==> config.mk <==
export PLATFORM = ihp-sg13g2
export DESIGN_NAME = multicycle_controller
export DESIGN_NICKNAME = d
export VERILOG_FILES = /design/src/rtl/multicycle_controller.sv
export SDC_FILE = /design/constraint.sdc
export NUM_CORES = 1
export LEC_CHECK = 0
export BUFFER_PORTS_ARGS = -buffer_cell sg13g2_buf_2
export CORE_MARGIN = 18
export CORE_UTILIZATION = 55
export DETAILED_ROUTE_END_ITERATION = 12
export PLACE_DENSITY = 0.95
export SLEW_MARGIN = 20
export SYNTH_ARGS = -nofsm -noshare
export SYNTH_HDL_FRONTEND = slang
export SYNTH_SLANG_ARGS = --single-unit
==> constraint.sdc <==
create_clock -name clk -period 2.48 [get_ports clk]
set_input_delay 0.124 -clock clk [delete_from_list [all_inputs] [get_ports clk]]
set_output_delay 0.124 -clock clk [all_outputs]
set_load 0.02 [all_outputs]
==> src/rtl/multicycle_controller.sv <==
// Five-state multi-cycle control unit: fetch, decode, execute, memory, write-back.
// Drives datapath controls as Moore outputs from the state and the opcode/funct latched in DECODE.
module multicycle_controller #(
    parameter int CNT_W    = 16,
    parameter int WAIT_MAX = 15
) (
    input  logic             clk,
    input  logic             rst_n,
    input  logic [31:0]      instruction_i,
    input  logic             mem_ready_i,
    output logic             pc_write_o,
    output logic             ir_write_o,
    output logic             reg_write_o,
    output logic             mem_read_o,
    output logic             mem_write_o,
    output logic             mem_to_reg_o,
    output logic             alu_src_o,
    output logic             reg_dst_o,
    output logic [3:0]       alu_op_o,
    output logic [2:0]       state_o,
    output logic             illegal_o,
    output logic             bus_error_o,
    output logic [CNT_W-1:0] retired_o
);

    localparam logic [2:0] S_FETCH  = 3'd0;
    localparam logic [2:0] S_DECODE = 3'd1;
    localparam logic [2:0] S_EXEC   = 3'd2;
    localparam logic [2:0] S_MEM    = 3'd3;
    localparam logic [2:0] S_WB     = 3'd4;

    localparam logic [5:0] OP_RTYPE = 6'b000000;
    localparam logic [5:0] OP_LW    = 6'b100011;
    localparam logic [5:0] OP_SW    = 6'b101011;
    localparam logic [5:0] OP_ADDI  = 6'b001000;
    localparam logic [5:0] OP_ANDI  = 6'b001100;
    localparam logic [5:0] OP_ORI   = 6'b001101;

    localparam logic [3:0] ALU_AND = 4'b0000;
    localparam logic [3:0] ALU_OR  = 4'b0001;
    localparam logic [3:0] ALU_ADD = 4'b0010;
    localparam logic [3:0] ALU_SUB = 4'b0110;
    localparam logic [3:0] ALU_SLT = 4'b0111;

    localparam logic [7:0] WAIT_LAST = 8'(WAIT_MAX - 1);

    // Packed decode result: {legal, is_lw, is_sw, is_rtype, alu_op[3:0]}
    function automatic logic [7:0] decode(input logic [5:0] op, input logic [5:0] fn);
        logic       legal;
        logic       is_lw;
        logic       is_sw;
        logic       is_r;
        logic [3:0] alu;
        legal = 1'b1;
        is_lw = 1'b0;
        is_sw = 1'b0;
        is_r  = 1'b0;
        alu   = ALU_ADD;
        case (op)
            OP_LW:   is_lw = 1'b1;
            OP_SW:   is_sw = 1'b1;
            OP_ADDI: alu = ALU_ADD;
            OP_ANDI: alu = ALU_AND;
            OP_ORI:  alu = ALU_OR;
            OP_RTYPE: begin
                is_r = 1'b1;
                case (fn)
                    6'b100000: alu = ALU_ADD;
                    6'b100010: alu = ALU_SUB;
                    6'b100100: alu = ALU_AND;
                    6'b100101: alu = ALU_OR;
                    6'b101010: alu = ALU_SLT;
                    default:   legal = 1'b0;
                endcase
            end
            default: legal = 1'b0;
        endcase
        return {legal, is_lw, is_sw, is_r, alu};
    endfunction

    logic [2:0]       state_q, state_d;
    logic [5:0]       opcode_q, opcode_d;
    logic [5:0]       funct_q, funct_d;
    logic [7:0]       wait_q, wait_d;
    logic [CNT_W-1:0] retired_q, retired_d;
    logic             illegal_q, illegal_d;
    logic             bus_error_q, bus_error_d;

    logic [7:0] dec_in;
    logic [7:0] dec_lat;
    logic       in_legal;
    logic       lat_lw;
    logic       lat_sw;
    logic       lat_r;
    logic [3:0] lat_alu;

    assign dec_in   = decode(instruction_i[31:26], instruction_i[5:0]);
    assign dec_lat  = decode(opcode_q, funct_q);
    assign in_legal = dec_in[7];
    assign lat_lw   = dec_lat[6];
    assign lat_sw   = dec_lat[5];
    assign lat_r    = dec_lat[4];
    assign lat_alu  = dec_lat[3:0];

    always_ff @(posedge clk or negedge rst_n) begin
        if (!rst_n) begin
            state_q     <= S_FETCH;
            opcode_q    <= '0;
            funct_q     <= '0;
            wait_q      <= '0;
            retired_q   <= '0;
            illegal_q   <= 1'b0;
            bus_error_q <= 1'b0;
        end else begin
            state_q     <= state_d;
            opcode_q    <= opcode_d;
            funct_q     <= funct_d;
            wait_q      <= wait_d;
            retired_q   <= retired_d;
            illegal_q   <= illegal_d;
            bus_error_q <= bus_error_d;
        end
    end

    // Event pulses are registered, so they appear in the cycle after the decision (the next FETCH).
    always_comb begin
        state_d     = S_FETCH;
        opcode_d    = opcode_q;
        funct_d     = funct_q;
        retired_d   = retired_q;
        illegal_d   = 1'b0;
        bus_error_d = 1'b0;
        case (state_q)
            S_FETCH: state_d = S_DECODE;
            S_DECODE: begin
                opcode_d = instruction_i[31:26];
                funct_d  = instruction_i[5:0];
                if (in_legal) begin
                    state_d = S_EXEC;
                end else begin
                    illegal_d = 1'b1;
                end
            end
            S_EXEC: state_d = (lat_lw || lat_sw) ? S_MEM : S_WB;
            S_MEM: begin
                if (mem_ready_i) begin
                    if (lat_lw) begin
                        state_d = S_WB;
                    end else begin
                        retired_d = retired_q + CNT_W'(1);
                    end
                end else if (wait_q == WAIT_LAST) begin
                    bus_error_d = 1'b1;
                end else begin
                    state_d = S_MEM;
                end
            end
            S_WB: retired_d = retired_q + CNT_W'(1);
            default: state_d = S_FETCH;
        endcase
    end

    // Counter runs only while staying in MEM, so every entry starts from zero.
    always_comb begin
        wait_d = '0;
        if (state_q == S_MEM && state_d == S_MEM) begin
            wait_d = wait_q + 8'd1;
        end
    end

    always_comb begin
        pc_write_o   = 1'b0;
        ir_write_o   = 1'b0;
        reg_write_o  = 1'b0;
        mem_read_o   = 1'b0;
        mem_write_o  = 1'b0;
        mem_to_reg_o = 1'b0;
        alu_src_o    = 1'b0;
        reg_dst_o    = 1'b0;
        alu_op_o     = ALU_ADD;
        case (state_q)
            S_FETCH: begin
                // Held off while reset is asserted so reset shows every control low.
                pc_write_o = rst_n;
                ir_write_o = rst_n;
            end
            S_EXEC: begin
                alu_op_o  = lat_alu;
                alu_src_o = !lat_r;
            end
            S_MEM: begin
                alu_op_o    = lat_alu;
                alu_src_o   = !lat_r;
                mem_read_o  = lat_lw;
                mem_write_o = lat_sw;
            end
            S_WB: begin
                alu_op_o     = lat_alu;
                alu_src_o    = !lat_r;
                reg_write_o  = 1'b1;
                mem_to_reg_o = lat_lw;
                reg_dst_o    = lat_r;
            end
            default: ;
        endcase
    end

    assign state_o     = state_q;
    assign illegal_o   = illegal_q;
    assign bus_error_o = bus_error_q;
    assign retired_o   = retired_q;

endmodule

==> results of run 1 <==
[final cells by class]
cell class                 instances  area share
tie                                1     0.00173
multi-input combinational        134       0.353
sequential                        41       0.479
clock buffer                       9      0.0312
inverter                           7     0.00909
timing repair buffer              56       0.117
clock inverter                     7     0.00909
[layer usage]
layer / up-vias / routed length [um] / GRT usage
Metal1: 804 / - / -
Metal2: 627 / 3720 / 0.190
Metal3: 28 / 2490 / 0.0946
Metal4: 0 / 135 / 0.00105
Metal5: - / 0 / 0
[flip-flops by register name, summed over array words and instances (netlist names)]
name / cells
funct_q: 6
state_o: 3
retired_o: 16
illegal_o: 1
wait_q: 8
bus_error_o: 1
opcode_q: 6
[power groups by stage]
stage | Sequential, uW | Clock [uW] | Combinational, uW
3_3_place_gp | 1180 | 0 | 311
2_1_floorplan | 1180 | 0 | 205
5_1_grt | 1190 | 325 | 351
4_1_cts | 1180 | 294 | 326
6_report | 1180 | 286 | 323
3_5_place_dp | 1190 | 0 | 325
[worst paths after layout]
kind                       slack, ns                      start                   endpoint  depth (start not counted)
hold / removal                  0.07          instruction_i[29]    opcode_q[3]$_DFFE_PN0P_                          3
min in group asynchronous       0.11                      rst_n       state_o[0]$_DFF_PN0_                          1
setup / recovery                0.97    opcode_q[0]$_DFFE_PN0P_                alu_op_o[0]                          6
hold reg to reg                 0.28  retired_o[15]$_DFFE_PN0P_  retired_o[15]$_DFFE_PN0P_                          1
max in group asynchronous       1.88                      rst_n  retired_o[12]$_DFFE_PN0P_                          3
setup reg to reg                1.11       state_o[1]$_DFF_PN0_  retired_o[13]$_DFFE_PN0P_                          6
[through the flow]
| stage | power [uW] | utilization | hold slack (ns) | setup slack, ns | cells |
|---|---|---|---|---|---|
| CTS | 1800 | 0.659 | 0.0589 | 0.973 | 255 |
| floorplan | 1390 | - | 0.220 | 1.21 | 189 |
| finish | 1780 | 0.659 | 0.0687 | 0.969 | 255 |
| global route | 1870 | 0.659 | 0.0488 | 0.811 | 255 |
| detailed placement | 1510 | 0.632 | 0.272 | 1.14 | 239 |
| global placement | 1490 | 0.632 | 0.269 | 1.16 | 239 |
[cells in the final DEF (no fill, tap or decap), drive strengths merged, types with 5 or more instances in the layout]
cell,n
nor4,6
xnor2,15
nor2,18
xor2,8
mux2,10
o21ai,5
and3,5
nand2,16
nand3,12
nor2b,5
and2,8
dfrbpq,41
buf,65
inv,14
[critical path, stage by stage (launching register included)]
cell and delay (ns):
sg13g2_dfrbpq_1 0.22, sg13g2_nor4_1 0.21, sg13g2_and4_1 0.24, sg13g2_and3_1 0.15
sg13g2_a221oi_1 0.08, sg13g2_a21oi_1 0.13, sg13g2_buf_2 0.13
[cell families (layout without fill, tap and decap cells)]
group | Yosys count | count (layout) | share of synthesized area
buf+inv | 13 | 79 | 0.0228
other cells | 1 | 1 | 0.00203
flops | 41 | 41 | 0.562
mux | 10 | 10 | 0.0507
compound gates | 13 | 13 | 0.0370
simple gates | 88 | 88 | 0.232
xor+xnor | 23 | 23 | 0.0934
==> metrics, run 1 <==
result of the run finished clean; yosys warns 1; share of the cycle needed by the critical path after routing 0.609; Final min period ~1.5 ns; register area 0.00201 sq mm; fraction of power spent switching nets 0.221; clock tree from TritonCTS done; most frequent cell after synthesis sg13g2_dfrbpq_1; average footprint of a synthesized cell 18.9 sq um; number of violations of the max-capacitance limit 0; Clk pwr share 0.160; Slew Viols, Final 0; leading area contributor after synthesis sg13g2_dfrbpq_1; CTS clock-pin slew for the worst setup and hold paths 0.04 ns; Routability Congestion 0.527; maximum count of clock buffers along a single path 2; post-route DRC violation count 0; Fillers 305; number of buffers added for setup after CTS 0; first-iteration detailed-routing DRC count approximately 100; HPWL after DPL between 5000 and 6000 um; Max transition margin 0.873; part of the power in registers 0.659; Worst Clk Skew 0.00551 ns; Comb pwr share 0.181; net switching power ~390 uW; synth-to-layout area growth 17.2%; top cells by count, synth sg13g2_dfrbpq_1 (41), sg13g2_nor2_1 (17), sg13g2_nand2_1 (16), sg13g2_xnor2_1 (15), sg13g2_nand3_1 (12); Routed Wire Length 6340 um; peak supply drop between 3000 and 4000 uV; achievable frequency approximately 0.66 GHz; die outline height 117 um; final design area excluding fillers 0.00419 sq mm; post-placement cell area ~0.0040 sq mm; antenna violations before repair 0; diode insertion count for antenna repair 0; power per cell area 426 mW/mm^2; highest fanout seen on the critical path 5; critical path required time 2.36 ns; GRT Residual Overflow 0; overall global routing resource usage 0.0682; effective utilization at floorplan 0.562; CORE AREA 0.00636 sq mm; vias per cell roughly 5.7; class of the tightest hold or removal check in -> reg; root buffer selected by CTS sg13g2_buf_4; count of distinct cell types in the synthesized netlist 28; Arrival @ worst endpoint 1.39 ns; RSZ-0062 raised after global routing false; area of the multi-input gates 0.00148 sq mm; PortBufs 46; cts-stage hold buffer count 0; share of the synthesized area in the top cell type 0.562; Main synth FF type sg13g2_dfrbpq_1; clock latency of the later-clocked register in the worst-skew pair between 0.2 and 0.25 ns; cell types with the largest area share after synthesis sg13g2_dfrbpq_1 (56%), sg13g2_xnor2_1 (6.1%), sg13g2_mux2_1 (5.1%); CTS buffer count 9; count of inserted tapcells 0; final number of hold-violating endpoints 0; number of vias in the routed layout roughly 1500; Setup crit start kind flip-flop; number of max-fanout violations in the final report 0; deepest level of the CTS H-tree 3; sequential share of the synthesized area 0.562; antenna-violating nets left 0; Final setup viols 0; router iterations before antenna repair 4; number of placed I/O pins 68; Post-CTS Resized 0; Pleak about 0.16 uW; Std-Cell Rows 21; FF+latch count, synth between 40 and 50; synthesized cell area 0.00358 sq mm; internal power summed over all cells 1390 uW; nets@finish 285; share of layout cells above drive strength 1 0.231; largest net degree at the start of global routing 9; cell count after synthesis approximately 190; type of the worst setup path reg -> out; Die Area 0.0136 sq mm; sinks on the clock net 41; average wire length per cell after detail routing 24.9 um; Net Count, Synth between 200 and 250; total negative slack 0 ns; vias in the first global route 1527; worst slew pin tran between 0.3 and 0.4 ns; first-pass GRT wire length ~10000 um; kind of capture point of the worst setup path output port; width of the chip 117 um
Note: power is estimated with default switching activity, not from simulation.
==> inputs of run 2 (changes only) <==
- CORE_UTILIZATION: 55 -> 51
- PLACE_DENSITY: 0.95 -> 0.93
- clock period: 2.48 -> 1.5 ns (I/O delays scaled with it)
==> metrics, run 2 (synthesis gave the netlist of run 1 again) <==
GRT Residual Overflow 0 (unchanged); number of buffers added for setup after CTS 0 (unchanged); critical path required time 1.42 ns (-0.94 ns); layer with the highest usage Metal2; routed wire length on Metal4 67 um (-50%); Setup crit start kind flip-flop; register area 0.00201 sq mm (unchanged); Final min period ~1.4 ns; GRT Metal2 Usage 0.155 (-0.0355); commonest cells after routing, fill and taps aside sg13g2_buf_2 (46), sg13g2_dfrbpq_1 (41), sg13g2_nor2_1 (17); final number of hold-violating endpoints 0 (unchanged); CORE AREA 0.00659 sq mm (+3.6%); power per cell area 702 mW/mm^2 (+65%); total stage count of the critical path 6 (unchanged); effective utilization at floorplan 0.543 (-0.0195); antenna violations before repair 0 (unchanged); peak supply drop 6410 uV (+70%); antenna-violating nets left 0 (unchanged); number of placed I/O pins 68 (unchanged); sinks on the clock net 41 (unchanged); clock latency of the later-clocked register in the worst-skew pair 0.22 ns (about the same); share of layout cells above drive strength 1 0.231 (unchanged); Worst Clk Skew 0.00562 ns (+0.000115 ns); maximum count of clock buffers along a single path 2 (unchanged); Arrival @ worst endpoint 1.30 ns (-0.09 ns); Routed Wire Length 5730 um (-9.6%); Slew Viols, Final 0 (unchanged); type of the worst setup path reg -> out; CTS buffer count 9 (unchanged); nets@finish 285 (unchanged); total negative slack 0 ns (unchanged); area of the multi-input gates 0.00148 sq mm (unchanged); vias in the first global route 1491 (-2.4%); result of the run finished clean; Min-Delay Path Depth 3 (unchanged); average wire length per cell after detail routing 22.5 um (-9.6%); grt Metal4 use 0 (-0.00105); critical-path cell with the highest stage delay sg13g2_and4_1; leading cell type in the layout, fill and taps excluded sg13g2_buf_2; Metal2 Routed Length 3160 um (-15%); max FFs per register 16 (unchanged); kind of capture point of the worst setup path output port; class of the tightest hold or removal check in -> reg; longest individual stage delay on the worst path 0.23 ns (about the same); share of the cycle needed by the critical path after routing 0.919; Metal3 GRT Util 0.0901 (-0.00443); largest net degree at the start of global routing 9 (unchanged); Pleak 0.172 uW (+7.7%); first-iteration detailed-routing DRC count 68 (-35%); HPWL after DPL 4480 um (-14%); overall global routing resource usage 0.0593 (-0.00889); post-route DRC violation count 0 (unchanged); Max transition margin 0.889 (+0.0163); cts-stage hold buffer count 0 (unchanged); Final setup viols 0 (unchanged); Routability Congestion 0.504 (-4.5%); vias per cell 5.55 (-2.9%); Post-CTS Resized 0 (unchanged); deepest level of the CTS H-tree 3 (unchanged); root buffer selected by CTS sg13g2_buf_4; count of inserted tapcells 0 (unchanged); achievable frequency 0.726 GHz; synth-to-layout area growth 17.2% (unchanged); Std-Cell Rows 21 (unchanged); Metal3 routed wirelength 2510 um (+0.72%); number of max-fanout violations in the final report 0 (unchanged); clock tree from TritonCTS done; RSZ-0062 raised after global routing false; PortBufs 46 (unchanged); Die Area 0.0143 sq mm (+5.4%); diode insertion count for antenna repair 0 (unchanged); die outline height 120 um (+2.7%); first-pass GRT wire length 9170 um (-9.7%); setup slack on the worst flop-to-flop path 0.20 ns (-0.91 ns); series of cell instances along the critical path nor4_1, and4_1, and3_1, a221oi_1, a21oi_1, buf_2; Fillers 336 (+10%); number of violations of the max-capacitance limit 0 (unchanged); Worst R2R Path Depth 6 (unchanged); Bufs and invs on worst path 1 (unchanged); post-layout total power 2940 uW (+65%); worst slew pin tran 0.278 ns (-0.0408 ns); router iterations before antenna repair 4 (unchanged); width of the chip 120 um (+2.7%); Top Family by Delay on Critical Path simple AND/OR/NAND/NOR gates; highest fanout seen on the critical path 5 (unchanged); CTS clock-pin slew for the worst setup and hold paths 0.04 ns (about the same); number of vias in the routed layout 1416 (-2.9%)
-- run 2: worst paths after layout --
kind	start	endpoint
max	opcode_q[0]$_DFFE_PN0P_	alu_op_o[0]
max in group asynchronous	rst_n	retired_o[9]$_DFFE_PN0P_
max reg2reg	state_o[1]$_DFF_PN0_	retired_o[13]$_DFFE_PN0P_
min in group asynchronous	rst_n	illegal_o$_DFF_PN0_
min reg2reg	retired_o[15]$_DFFE_PN0P_	retired_o[15]$_DFFE_PN0P_
min	instruction_i[4]	funct_q[4]$_DFFE_PN0P_
-- run 2: through the flow --
stage | hold slack (ns) | instance area, sq um | util | setup slack [ns] | instances
finish | 0.0162 | 4190 | 0.636 | 0.122 | 255
global route | 0.00718 | 4190 | 0.636 | 0.00343 | 255
CTS | 0.0116 | 4190 | 0.636 | 0.118 | 255
detailed placement | 0.247 | 4020 | 0.610 | 0.155 | 239
global placement | 0.247 | 4020 | 0.610 | 0.212 | 239
floorplan | 0.171 | 3580 | - | 0.229 | 189
-- run 2: final cells by class --
cell class,count,area share
clock buffer,9,0.0312
clock inverter,7,0.00909
inverter,7,0.00909
multi-input combinational,134,0.353
sequential,41,0.479
tie,1,0.00173
timing repair buffer,56,0.117
-- run 2: worst min-delay path, delay by kind of cell --
kind                   cells  cell delay, ns
and+or+nand+nor            1            0.03
buffers and inverters      1            0.06
AOI/OAI and AO/OA          1            0.04
-- run 2: routing by layer --
layer / vias to the layer above / share of wire
Metal5: - / 0
Metal4: 0 / 0.012
Metal2: 601 / 0.55
Metal3: 9 / 0.44
Metal1: 806 / -
-- run 2: power breakdown --
part	total, uW	switching [uW]	internal, uW
Clock	480	246	234
Sequential	1940	141	1800
Combinational	525	258	267
==> inputs of run 3 (changes only) <==
- BUFFER_PORTS_ARGS: -buffer_cell sg13g2_buf_2 -> not set
- CORE_UTILIZATION: 51 -> 60
- DONT_BUFFER_PORTS: not set -> 1
- GPL_TIMING_DRIVEN: not set -> 1
- PLACE_DENSITY: 0.93 -> 0.92
==> metrics, run 3 (synthesis gave the netlist of run 1 again) <==
result of the run finished clean; first-iteration detailed-routing DRC count 90 (+32%); highest fanout seen on the critical path 8 (+3); vias per cell 6.24 (+12%); overall global routing resource usage 0.0725 (+0.0131); Arrival @ worst endpoint 1.47 ns (+0.17 ns); antenna violations before repair 0 (unchanged); router iterations before antenna repair 4 (unchanged); share of the cycle needed by the critical path after routing 0.915 (-0.00393); number of violations of the max-capacitance limit 0 (unchanged); die outline height 113 um (-5.5%); Worst Clk Skew 0.00293 ns (-0.00270 ns); worst-case setup slack after placement 0.131 ns (-0.0234 ns); power per cell area 723 mW/mm^2 (+3.0%); class of the tightest hold or removal check in -> reg; Placed Cells incl. Taps 191 (-20%); Final min period 1.37 ns (-0.00589 ns); Setup crit start kind flip-flop; vias in the first global route 1397 (-6.3%); antenna-violating nets left 0 (unchanged); Final setup viols 0 (unchanged); average wire length per cell after detail routing 27.9 um (+24%); nets@finish 259 (-9.1%); Routability Congestion 0.513 (+1.8%); CORE AREA 0.00581 sq mm (-12%); Die Area 0.0128 sq mm (-11%); root buffer selected by CTS sg13g2_buf_4; final number of hold-violating endpoints 0 (unchanged); effective utilization at floorplan 0.616 (+0.0734); number of placed I/O pins 68 (unchanged); clock tree from TritonCTS done; series of cell instances along the critical path nand3b_1, nor4_2, nor4_2, buf_1, nand3_1, xnor2_1; CTS buffer count 9 (unchanged); Bufs and invs on worst path 1 (unchanged); share of layout cells above drive strength 1 0.0655 (-0.166); diode insertion count for antenna repair 0 (unchanged); CTS clock-pin slew for the worst setup and hold paths 0.04 ns (about the same); deepest level of the CTS H-tree 3 (unchanged); maximum count of clock buffers along a single path 2 (unchanged); number of max-fanout violations in the final report 0 (unchanged); Pleak 0.134 uW (-22%); critical path required time 1.59 ns (+0.17 ns); number of vias in the routed layout 1429 (+0.92%); max FFs per register 16 (unchanged); type of the worst setup path reg -> reg; most used cell, CP sg13g2_nor4_2; post-route DRC violation count 0 (unchanged); Slew Viols, Final 0 (unchanged); critical-path cell with the highest stage delay sg13g2_dfrbpq_1; sinks on the clock net 41 (unchanged); final cell count without fillers 229 (-10%); GRT Residual Overflow 0 (unchanged); count of inserted tapcells 0 (unchanged); Max transition margin 0.842 (-0.0469); Std-Cell Rows 20 (-4.8%); commonest cells after routing, fill and taps aside sg13g2_dfrbpq_1 (41), sg13g2_nor2_1 (17), sg13g2_nand2_1 (16); synth-to-layout area growth 13.7%; longest individual stage delay on the worst path 0.30 ns (+0.07 ns); width of the chip 113 um (-5.5%); total negative slack 0 ns (unchanged); worst slew pin tran 0.396 ns (+0.118 ns); Routed Wire Length 6390 um (+11%); achievable frequency 0.729 GHz (+0.43%); peak supply drop 6110 uV (-4.6%); final worst-path setup slack 0.128 ns (+0.00589 ns); first-pass GRT wire length 9810 um (+7.0%); post-route worst hold slack 0.0654 ns (+0.0492 ns); kind of capture point of the worst setup path flip-flop; clock latency of the later-clocked register in the worst-skew pair 0.23 ns (about the same); HPWL after DPL 4430 um (-1.1%); largest net degree at the start of global routing 42 (+33); leading cell type in the layout, fill and taps excluded sg13g2_dfrbpq_1; PortBufs 0 (-100%); Top Family by Delay on Critical Path simple AND/OR/NAND/NOR gates; post-layout total power 2940 uW (about the same); RSZ-0062 raised after global routing false
==> run 3: stage by stage <==
stage	util	instance area, sq um
after global routing	0.701	4070
after floorplan	-	3580
after CTS	0.690	4000
final	0.701	4070
after global placement	0.621	3610
after detailed placement	0.621	3610
==> run 3: final cells by class <==
| class | count | area (sq um) |
|---|---|---|
| fillers | 253 | 1740 |
| multi-input cells | 134 | 1480 |
| tie cells | 1 | 7.26 |
| flip-flops and latches | 41 | 2010 |
| clock inverters | 7 | 38.1 |
| clock buffers | 9 | 131 |
| inverters | 7 | 38.1 |
| repair buffers | 30 | 361 |
==> run 3: final timing paths <==
kind	start	end	slack, ns	cells past startpoint
max reg2reg	state_o[0]$_DFF_PN0_	retired_o[10]$_DFFE_PN0P_	0.13	6
min reg2reg	funct_q[4]$_DFFE_PN0P_	funct_q[4]$_DFFE_PN0P_	0.32	2
max in group asynchronous	rst_n	retired_o[8]$_DFFE_PN0P_	0.61	3
max	state_o[0]$_DFF_PN0_	retired_o[10]$_DFFE_PN0P_	0.13	6
min in group asynchronous	rst_n	wait_q[3]$_DFF_PN0_	0.55	2
min	mem_ready_i	state_o[2]$_DFF_PN0_	0.07	3
==> run 3: repair_timing <==
item                                    in CTS  in global routing
hold endpoints to repair                    55                  0
endpoints found under the setup margin       0                  2
hold buffers                                14                  0
setup buffers                                0                  2
resized for setup                            0                  1
==> run 3: tightest hold or removal path: stages <==
cell and delay, ns:
sg13g2_and2_1 0.07, sg13g2_a22oi_1 0.07, sg13g2_nor2_1 0.04
==> run 3: power breakdown <==
| group | internal (uW) | total, uW | switching, uW |
|---|---|---|---|
| combinational | 259 | 471 | 212 |
| clock | 234 | 484 | 250 |
| sequential | 1800 | 1990 | 190 |
==> run 3: per-layer routing <==
layer,wire length (um),vias up,track usage
Metal4,104,0,0
Metal2,3780,650,0.210
Metal3,2500,29,0.0949
Metal1,-,750,-
Metal5,0,-,0
